### config.mk
export PLATFORM = ihp-sg13g2
export DESIGN_NAME = hcf_unit
export DESIGN_NICKNAME = d
export VERILOG_FILES = /design/src/rtl/hcf_unit.sv
export SDC_FILE = /design/constraint.sdc
export NUM_CORES = 1
export LEC_CHECK = 0
export ABC_CLOCK_PERIOD_IN_PS = 6600
export CAP_MARGIN = 20
export CORE_ASPECT_RATIO = 0.7
export CORE_MARGIN = 30
export CORE_UTILIZATION = 45
export DETAILED_ROUTE_END_ITERATION = 16
export DONT_BUFFER_PORTS = 1
export PLACE_DENSITY = 0.59
export SYNTH_ARGS = -nofsm -noshare
export SYNTH_HDL_FRONTEND = slang
export SYNTH_SLANG_ARGS = --single-unit
### constraint.sdc
create_clock -name clk -period 6.6 [get_ports clk]
set_clock_uncertainty 0.15 [all_clocks]
set_input_delay 1.32 -clock clk [delete_from_list [all_inputs] [get_ports clk]]
set_output_delay 1.32 -clock clk [all_outputs]
set_load 0.01 [all_outputs]
### src/rtl/hcf_unit.sv
// hcf_unit: iterative binary-GCD execution unit, one reduction step per clock.
module hcf_unit #(
  parameter int WIDTH = 32,
  parameter int TAGW  = 5
) (
  input  logic             clk,
  input  logic             reset,
  input  logic             start,
  input  logic             kill,
  input  logic [WIDTH-1:0] op_a,
  input  logic [WIDTH-1:0] op_b,
  input  logic [TAGW-1:0]  rd_in,
  output logic             ready,
  output logic             busy,
  output logic             done,
  output logic [WIDTH-1:0] result,
  output logic [TAGW-1:0]  rd_out
);
  localparam int KW = $clog2(WIDTH) + 1;
  typedef enum logic {IDLE, CALC} state_t;
  state_t           state;
  logic [WIDTH-1:0] a, b;
  logic [KW-1:0]    k;
  logic [TAGW-1:0]  tag;
  assign ready = state == IDLE;
  assign busy  = ~ready;
  always_ff @(posedge clk) begin
    if (reset) begin
      state  <= IDLE;
      a      <= '0;
      b      <= '0;
      k      <= '0;
      tag    <= '0;
      done   <= 1'b0;
      result <= '0;
      rd_out <= '0;
    end else begin
      done <= 1'b0;
      if (state == IDLE) begin
        if (start) begin
          a     <= op_a;
          b     <= op_b;
          k     <= '0;
          tag   <= rd_in;
          state <= CALC;
        end
      end else if (kill) begin
        state <= IDLE;
      end else if (a == '0 || b == '0) begin
        result <= (a | b) << k;
        done   <= 1'b1;
        rd_out <= tag;
        state  <= IDLE;
      end else if (a == b) begin
        result <= a << k;
        done   <= 1'b1;
        rd_out <= tag;
        state  <= IDLE;
      end else if (!a[0] && !b[0]) begin
        a <= a >> 1;
        b <= b >> 1;
        k <= k + KW'(1);
      end else if (!a[0]) begin
        a <= a >> 1;
      end else if (!b[0]) begin
        b <= b >> 1;
      end else if (a > b) begin
        a <= (a - b) >> 1;
      end else begin
        b <= (b - a) >> 1;
      end
    end
  end
endmodule

==> results_dict.tcl, run 1 <==
set metrics [dict create \
    fin_area_um2 24100 \
    ys_ff_latch 114 \
    antenna_found_initial 0 \
    nets 2002 \
    initial_core_util_pct 45.8 \
    path_clk_slew_ns 0.03 \
    ios 113 \
    coreArea_um2 49800 \
    fin_crit_ns 4.00 \
    max_freq_ghz 0.250 \
    wl_per_cell_um 36.1 \
    cp.required_ns 6.71 \
    cts_hold_buf 0 \
    synth_most_common_cell "a21oi_1" \
    numCtsBuffers 49 \
    use_metal4_pct 0.503 \
    yosys.area.top_type "dfrbpq_1" \
    cts_tree "built" \
    wl_metal3_um 36900 \
    drv_fanout 1 \
    cts_setup_buffers 0 \
    power_frac_comb_pct 30.9 \
    critPathTopFamily "simple AND/OR/NAND/NOR gates" \
    worstPathArrival_ns 4.12 \
    yosys.area.top_type_share_pct 24.5 \
    tap_cells 0 \
    crit_path_top_delay_cell "nand4_1" \
    max_stage_delay_ns 0.38 \
    grt_overflow 0 \
    fin_crit_sh_pct 60.7 \
    ys_seq_area_share_pct 24.5 \
    drt_iter0_markers 943 \
    cap_violations 0 \
    cts.repair.resized 0 \
    synth_warnings 1 \
    clock_path_buffers 3 \
    ant_nets 0 \
    setup_tns_ns 0 \
    clock_sink_count 114 \
    drt-total-wl_um 70000 \
    die_width_um 329 \
    busiest_layer "Metal2" \
    num_rows 49 \
    diodes 0 \
    hpwl_um 56800 \
    end_kind "register" \
    syn_area_um2 22800 \
    synth_commonest_cells "a21oi_1 (202), o21ai_1 (183), nor2_1 (164)" \
    viasPerCell 7.05 \
    tightest_slew_ns 0.804 \
    nFillCells 3120 \
    syn_area_per_cell_um2 12.4 \
    place.port_buffers 0 \
    vias 13700 \
    violations "fanout limit" \
    cts_root_buf "buf_8" \
    post_dp_cell_area_um2 22500 \
    cpMostUsedCell "buf_1" \
    dominantRegCellSynth "dfrbpq_1" \
    crit_buf_inv 6 \
    use_metal2_pct 22.3 \
    vdd.ir_drop.worst_mv 1.98 \
    outcome "finished, violations left" \
    cp-start-kind "register" \
    wl_metal2_um 28500 \
    die_area_um2 81700 \
    setup_viol 0 \
    cts.htree.levels 5 \
    swShare_pct 32.2 \
    drive_gt1_share_pct 3.55 \
    syn_to_final_growth_pct 5.52 \
    wl_metal4_um 4190 \
    powerDensity_nw_per_um2 125 \
    drc 0 \
    p_seq_share_pct 34.2 \
    crit_type "reg2reg" \
    grt_usage_pct 11.0 \
    clkPwrFrac_pct 34.9 \
    first_pass_iters 7 \
    p_leak_nw 1690 \
    crit_chain "buf_1 > nor2b_2 > nor4_2 > nand3b_1 > or2_1 > nor4_2 > nand4_1 > and3_1 > a21o_1 > buf_1 > buf_1 > a21oi_2 > buf_1 > buf_1 > buf_1 > and4_1 > or3_1" \
    grt_max_degree 85 \
    crit_fanout 8 \
    use_metal3_pct 21.1 \
    power.switching_mw 0.966 \
    rsz0062_at_grt "false" \
    grt_pass1_vias 13800 \
    postSynthCellCount 1836 \
    maxSlewViolCount 0 \
    clock_latency_ns 0.38 \
    hold_viol 0 \
    p_int_mw 2.04 \
    synthTopCellsByArea "dfrbpq_1 (24%), a21oi_1 (8.0%), o21ai_1 (7.3%)" \
    grt_pass1_wl_um 102000 \
    worst_hold_path_type "reg2reg" \
    synth_cell_types 38 \
    slew-limit-headroom_pct 67.9 \
    gp_congestion 0.564 \
    die_h_um 248 \
]
[power by group through the flow]
stage / registers (mW) / logic (mW) / clock network [mW]
5_1_grt: 1.03 / 0.995 / 1.09
3_5_place_dp: 1.03 / 0.887 / 0
2_1_floorplan: 0.999 / 0.740 / 0
3_3_place_gp: 1.03 / 0.881 / 0
4_1_cts: 1.03 / 0.893 / 1.05
6_report: 1.03 / 0.929 / 1.05
[layout make-up]
| class | instances | area, um^2 | share of cell area (%) |
|---|---|---|---|
| tie cells | 114 | 827 | 3.44 |
| clock buffers | 49 | 1500 | 6.25 |
| multi-input cells | 1413 | 14500 | 60.2 |
| repair buffers | 158 | 1150 | 4.76 |
| inverters | 79 | 434 | 1.80 |
| flip-flops and latches | 114 | 5580 | 23.2 |
| clock inverters | 14 | 76.2 | 0.317 |
[metrics by stage]
stage	setup slack (ns)	util [%]	total power, mW	hold WS, ns	std cells
CTS	2.78	48.3	2.97	0.140	1941
detailed placement	2.80	45.2	1.92	0.133	1878
global route	2.52	48.3	3.12	0.151	1941
floorplan	4.11	-	1.74	0.123	1949
global placement	2.90	45.2	1.91	0.133	1878
finish	2.60	48.3	3.00	0.137	1941
[worst register-to-register path: stages (launching register included)]
cell and delay, ns:
dfrbpq_1 0.19, buf_1 0.14, nor2b_2 0.16, nor4_2 0.23, nand3b_1 0.15, or2_1 0.19, nor4_2 0.21, nand4_1 0.39
and3_1 0.25, a21o_1 0.22, buf_1 0.23, buf_1 0.23, a21oi_2 0.16, buf_1 0.26, buf_1 0.24, buf_1 0.22
and4_1 0.20, or3_1 0.07
[flip-flops by register name (all words and copies together) (netlist names)]
signal,flops
done,1
b,32
k,6
a,32
state,1
tag,5
result,32
rd_out,5
[cell usage in the layout, fill, tap and decap left out, drive strengths merged]
cell type,Yosys,layout
buf,229,207
a21oi,206,206
o21ai,183,183
nor2,167,167
nand2,155,155
dfrbpq,114,114
tiehi,1,114
inv,79,93
nand3,68,68
xnor2,68,68
nand2b,61,61
nor3,60,60
nor2b,53,53
a22oi,52,52
a221oi,52,52
a21o,45,45
and2,45,45
mux2,44,44
nor4,41,41
or2,22,22
nand4,19,19
mux4,16,16
or3,14,14
and4,13,13
and3,12,12
nand3b,9,9
xor2,4,4
or4,4,4
[cells by family (layout without fill, tap and decap cells)]
family / count (synthesis) / in the layout / synth area share [%]
simple gates: 743 / 743 / 28.9
flops: 114 / 114 / 24.5
mux: 60 / 60 / 6.17
compound gates: 538 / 538 / 23.9
buf+inv: 308 / 300 / 11.9
other cells: 1 / 114 / 0.0318
xor+xnor: 72 / 72 / 4.58
[layer usage]
| metal | share of wire, % | vias up |
|---|---|---|
| Metal3 | 53 | 621 |
| Metal4 | 6.0 | 32 |
| Metal5 | 0.75 | - |
| Metal2 | 41 | 6478 |
| Metal1 | - | 6561 |
[path summary, 6_finish.rpt]
kind              startpoint  cells past startpoint  slack [ns]         to
hold / removal        tag[0]                      2        0.14  rd_out[0]
setup / recovery       a[29]                     17        2.60      b[25]
hold reg to reg       tag[0]                      2        0.14  rd_out[0]
setup reg to reg       a[29]                     17        2.60      b[25]
No activity file was read; power rests on OpenSTA's default activity.
==> inputs of run 2 (changes only) <==
--- a/config.mk
+++ b/config.mk
@@ -5,14 +5,15 @@
 export SDC_FILE = /design/constraint.sdc
 export NUM_CORES = 1
 export LEC_CHECK = 0
-export ABC_CLOCK_PERIOD_IN_PS = 6600
+export ABC_AREA = 1
+export ABC_CLOCK_PERIOD_IN_PS = 3300
 export CAP_MARGIN = 20
 export CORE_ASPECT_RATIO = 0.7
 export CORE_MARGIN = 30
 export CORE_UTILIZATION = 45
 export DETAILED_ROUTE_END_ITERATION = 16
 export DONT_BUFFER_PORTS = 1
-export PLACE_DENSITY = 0.59
+export PLACE_DENSITY = 0.61
 export SYNTH_ARGS = -nofsm -noshare
 export SYNTH_HDL_FRONTEND = slang
 export SYNTH_SLANG_ARGS = --single-unit
==> constraint.sdc (replaced) <==
create_clock -name clk -period 3.3 [get_ports clk]
set_clock_uncertainty 0.15 [all_clocks]
set_input_delay 0.66 -clock clk [delete_from_list [all_inputs] [get_ports clk]]
set_output_delay 0.66 -clock clk [all_outputs]
set_load 0.01 [all_outputs]
==> results_dict.tcl, run 2 <==
set metrics [dict create \
    dp_cells 2032 \
    cts_tree "built" \
    tightest_slew_ns 0.531 \
    initial_core_util_pct 45.4 \
    cp-start-kind "register" \
    vias 12800 \
    nets 2156 \
    worstPathArrival_ns 2.96 \
    critPathLaunch "a[0]" \
    reg2reg_from "a[0]" \
    hpwl_um 49300 \
    cts_hold_buf 0 \
    fin_area_um2 23300 \
    p_leak_nw 1690 \
    viasPerCell 6.13 \
    ios 113 \
    max_stage_delay_ns 0.46 \
    powerDensity_nw_per_um2 259 \
    cp.required_ns 3.40 \
    syn_to_final_growth_pct 4.53 \
    yosys.area.top_type_share_pct 25.0 \
    final_common_cell "nand2_1" \
    synth_commonest_cells "nand2_1 (378), a21oi_1 (223), nand3_1 (204)" \
    die_area_um2 80400 \
    synth_warnings 1 \
    grt_pass1_vias 13000 \
    drive_gt1_share_pct 11.0 \
    end_kind "register" \
    worst_hold_path_type "reg2reg" \
    numCtsBuffers 49 \
    place.port_buffers 0 \
    finalWorstSetupSlack_ns 0.442 \
    max_freq_ghz 0.350 \
    syn_area_per_cell_um2 11.4 \
    postSynthCellCount 1957 \
    fin_crit_sh_pct 86.6 \
    worst-path-stages 17 \
    outcome "finished, violations left" \
    rsz0062_at_grt "false" \
    coreArea_um2 49300 \
    gp_congestion 0.557 \
    die_h_um 246 \
    ys_seq_area_share_pct 25.0 \
    cts.repair.resized 0 \
    critPathTopFamily "buffers and inverters" \
    num_rows 49 \
    synth_cell_types 33 \
    syn_area_um2 22300 \
    ant_nets 0 \
    tap_cells 0 \
    crit_type "reg2reg" \
    hold_viol 0 \
    clock_sink_count 114 \
    wl_per_cell_um 28.4 \
    drc 0 \
    cts_setup_buffers 0 \
    place_ws_ns 0.546 \
    setup_tns_ns 0 \
    r2r_slack_ns 0.44 \
    yosys.area.top_type "dfrbpq_1" \
    ys_ff_latch 114 \
    crit_chain "inv_4 > buf_1 > nand2_1 > nor2_1 > nand2_1 > nor2_1 > nand2_1 > nand2_1 > inv_1 > nand3b_1 > o21ai_1 > inv_2 > a21oi_2 > buf_1 > buf_1 > o21ai_1 > a21oi_2" \
    multi_input_area_um2 13400 \
    crit_buf_inv 6 \
    cpMostUsedCell "nand2_1" \
    synthTopCellsByArea "dfrbpq_1 (25%), nand2_1 (12%), a21oi_1 (9.1%)" \
    diodes 0 \
    crit_path_top_delay_cell "o21ai_1" \
    drt_iter0_markers 692 \
    die_width_um 326 \
    grt_overflow 0 \
    regArea_um2 5580 \
    setup_viol 0 \
    cap_violations 0 \
    clock_latency_ns 0.38 \
    synth_most_common_cell "nand2_1" \
    dominantRegCellSynth "dfrbpq_1" \
    drv_fanout 1 \
    rr_worst_depth 17 \
    r2r-end "a[8]" \
    vdd.ir_drop.worst_mv 6.39 \
    cts_root_buf "buf_8" \
    first_pass_iters 5 \
    clock_path_buffers 3 \
    critPathCapture "a[8]" \
    fin_crit_ns 2.86 \
    nFillCells 3234 \
    drt-total-wl_um 59600 \
    grt_usage_pct 9.58 \
    violations "fanout limit" \
    antenna_found_initial 0 \
    path_clk_slew_ns 0.03 \
    grt_max_degree 36 \
    crit_fanout 8 \
    stdcell_count 2095 \
    slew-limit-headroom_pct 78.8 \
    top_regs "a x32, b x32, result x32" \
    mostFrequentLayoutCells "nand2_1 (378), a21oi_1 (223), nand3_1 (204)" \
    grt_pass1_wl_um 90000 \
    maxSlewViolCount 0 \
    post_dp_cell_area_um2 21800 \
    cts.htree.levels 5 \
]
==> run 2: worst min-delay path by stage <==
| stage | slack, ns | to | depth (start not counted) | startpoint |
|---|---|---|---|---|
| finish | 0.14 | rd_out[2] | 2 | tag[2] |
| global route | 0.16 | tag[2] | 2 | tag[2] |
| CTS | 0.14 | rd_out[2] | 2 | tag[2] |
| detailed placement | 0.13 | rd_out[2] | 2 | tag[2] |
| global placement | 0.13 | rd_out[2] | 2 | tag[2] |
| floorplan | 0.12 | rd_out[0] | 2 | tag[0] |
==> run 2: worst min-delay path, delay by kind of cell (launching register included) <==
family,cells,cell delay (ns)
flops,1,0.16
compound gates,1,0.05
buf+inv,1,0.04
==> run 2: metal layers <==
layer   vias to the layer above  track usage, %  wire (um)
Metal5                        -          0.0633        276
Metal4                       19           0.110       2560
Metal3                      420            17.9      30300
Metal2                     5882            20.4      26400
Metal1                     6516               -          -
==> run 2: through the flow <==
step	hold slack [ns]	util, %	power [mW]
after floorplan	0.119	-	3.60
after global placement	0.133	44.2	3.91
after detailed placement	0.133	44.2	3.93
after CTS	0.140	47.4	6.02
after global routing	0.158	47.4	6.34
final	0.138	47.4	6.05
==> run 2: power by group <==
group	internal (mW)	switching, mW	total [mW]
combinational	0.600	1.28	1.88
clock	1.45	0.627	2.08
sequential	1.99	0.101	2.10
total	4.04	2.01	6.05
==> run 2: cell families (layout without fill, tap and decap cells) <==
logic type | count (synthesis) | in the layout | share of synthesized area, %
and+or+nand+nor | 994 | 994 | 36.9
AOI/OAI and AO/OA | 449 | 449 | 19.2
buffers and inverters | 338 | 363 | 14.9
DFF | 114 | 114 | 25.0
xor gates and xnor gates | 61 | 61 | 3.96
other | 1 | 114 | 0.0325
==> run 2: final cells by class <==
cell class,count,area share (%)
Timing Repair Buffer,119,3.73
Clock inverter,14,0.326
Sequential cell,114,23.9
Multi-Input combinational cell,1504,57.4
Inverter,181,4.59
Tie cell,114,3.54
Clock buffer,49,6.44
==> inputs of run 3 (changes only) <==
--- a/config.mk
+++ b/config.mk
@@ -6,7 +6,7 @@
 export NUM_CORES = 1
 export LEC_CHECK = 0
 export ABC_AREA = 1
-export ABC_CLOCK_PERIOD_IN_PS = 3300
+export ABC_CLOCK_PERIOD_IN_PS = 2300
 export CAP_MARGIN = 20
 export CORE_ASPECT_RATIO = 0.7
 export CORE_MARGIN = 30
==> constraint.sdc (replaced) <==
create_clock -name clk -period 2.3 [get_ports clk]
set_clock_uncertainty 0.15 [all_clocks]
set_input_delay 0.46 -clock clk [delete_from_list [all_inputs] [get_ports clk]]
set_output_delay 0.46 -clock clk [all_outputs]
set_load 0.01 [all_outputs]
==> results_dict.tcl, run 3 (synthesis results as in run 2) <==
set metrics [dict create \
    outcome "finished, violations left" \
    violations "fanout limit" \
    grt_usage_pct 9.68 \
    drc 0 \
    maxSlewViolCount 0 \
    drt_iter0_markers 652 \
    numCtsBuffers 49 \
    nets 2279 \
    initial_core_util_pct 45.4 \
    tightest_slew_ns 0.312 \
    cts_root_buf "buf_8" \
    ant_nets 0 \
    r2r_slack_ns 0.11 \
    reg2reg_from "a[25]" \
    num_rows 49 \
    mostFrequentLayoutCells "nand2_1 (360), a21oi_1 (221), nand3_1 (204)" \
    fin_crit_ns 2.19 \
    end_kind "register" \
    diodes 0 \
    drv_fanout 1 \
    powerDensity_nw_per_um2 361 \
    max_freq_ghz 0.456 \
    cap_violations 0 \
    place.port_buffers 0 \
    grt_pass1_wl_um 90800 \
    viasPerCell 5.94 \
    setup_tns_ns 0 \
    vdd.ir_drop.worst_mv 14.5 \
    die_width_um 326 \
    ios 113 \
    coreArea_um2 49300 \
    drt-total-wl_um 61000 \
    first_pass_iters 6 \
    hpwl_um 50300 \
    rsz0062_at_grt "true" \
    top_regs "a x32, b x32, result x32" \
    grt_pass1_vias 13200 \
    total_power_mw 8.95 \
    clock_sink_count 114 \
    antenna_found_initial 0 \
    die_h_um 246 \
    wl_per_cell_um 27.5 \
    grt_overflow 0 \
    fin_area_um2 24800 \
    crit_fanout 4 \
    r2r-end "a[0]" \
    worstPathArrival_ns 2.29 \
    clock_latency_ns 0.38 \
    clock_path_buffers 3 \
    post_dp_cell_area_um2 22300 \
    cts_tree "built" \
    rr_worst_depth 22 \
    vias 13200 \
    setup_viol 0 \
    cp-start-kind "register" \
    nFillCells 3152 \
    die_area_um2 80400 \
    whs_path_depth 1 \
    critPathCapture "a[0]" \
    critPathLaunch "a[25]" \
    fin_crit_sh_pct 95.4 \
    slew-limit-headroom_pct 87.6 \
    cp.required_ns 2.40 \
    syn_to_final_growth_pct 10.9 \
    p_leak_nw 1620 \
    drive_gt1_share_pct 15.8 \
    gp_congestion 0.543 \
    tap_cells 0 \
    worst_hold_path_type "in2reg" \
    path_clk_slew_ns 0.03 \
    crit_type "reg2reg" \
    cts.htree.levels 5 \
    grt_max_degree 21 \
    final_common_cell "nand2_1" \
    hold_viol 0 \
]
[run 3: cell count changes in the layout (fill, tap and decap cells not counted), sizes merged]
cell         previous run  this run
buf                   168       290
dlygate4sd3             0         1
[run 3: worst max-delay path, cell delays in order (launching register included)]
cell	delay (ns)
dfrbpq_2	0.22
inv_4	0.05
nor2_2	0.05
nor2_2	0.14
nand2_2	0.11
nor2_1	0.11
nand2_2	0.10
nor2_2	0.09
nand3_1	0.10
buf_4	0.10
inv_1	0.04
a21oi_2	0.05
buf_1	0.10
buf_1	0.07
buf_1	0.07
buf_1	0.06
buf_1	0.06
buf_1	0.07
buf_1	0.07
buf_1	0.06
nand3_1	0.04
nand3_1	0.08
a21oi_1	0.07
[run 3: worst min path at each step]
stage | slack (ns) | from | end
3_5_place_dp | 0.14 | tag[4] | rd_out[4]
2_1_floorplan | 0.12 | tag[0] | rd_out[0]
3_3_place_gp | 0.13 | tag[4] | rd_out[4]
6_report | 0.002 | reset | b[28]
4_1_cts | 0.002 | reset | done
5_1_grt | 0.02 | reset | done
[run 3: final cells by class]
type | count | area [um^2] | area share (%)
clock buffers | 49 | 1500 | 6.07
clock inverters | 14 | 76.2 | 0.308
inverters | 181 | 1080 | 4.37
multi-input cells | 1504 | 13600 | 54.7
flip-flops and latches | 114 | 5650 | 22.8
tie cells | 114 | 827 | 3.34
repair buffers | 242 | 2070 | 8.37
[run 3: power by group]
| part | total (mW) | switching [mW] | internal [mW] |
|---|---|---|---|
| Sequential | 3.02 | 0.136 | 2.88 |
| Clock | 2.95 | 0.873 | 2.08 |
| Combinational | 2.98 | 1.95 | 1.02 |
[run 3: through the flow]
stage / utilization (%) / setup WS (ns) / hold WS, ns / instances
after global placement: 45.3 / -0.0280 / 0.130 / 2085
after CTS: 48.7 / -0.00695 / 0.00183 / 2157
final: 50.3 / 0.106 / 0.00188 / 2218
after global routing: 50.3 / -0.0514 / 0.0178 / 2218
after floorplan: - / 0.384 / 0.119 / 2070
after detailed placement: 45.3 / -0.0964 / 0.136 / 2085
[run 3: metal layers]
metal   GRT usage, %  part of all wire [%]  vias to the layer above  routed length (um)
Metal5             0                  0.18                        -                 108
Metal4        0.0472                   3.4                       10                2090
Metal3          18.1                    51                      357               30900
Metal1             -                     -                     6760                   -
Metal2          20.7                    46                     6046               28000
[run 3: what timing repair did]
action                                  4_1_cts  5_1_grt
setup buffers                                 8       60
gates resized for setup                       2       88
hold endpoints to repair                     16        0
endpoints found under the setup margin       42       96
hold buffers                                  1        0
pin swaps                                     3       25
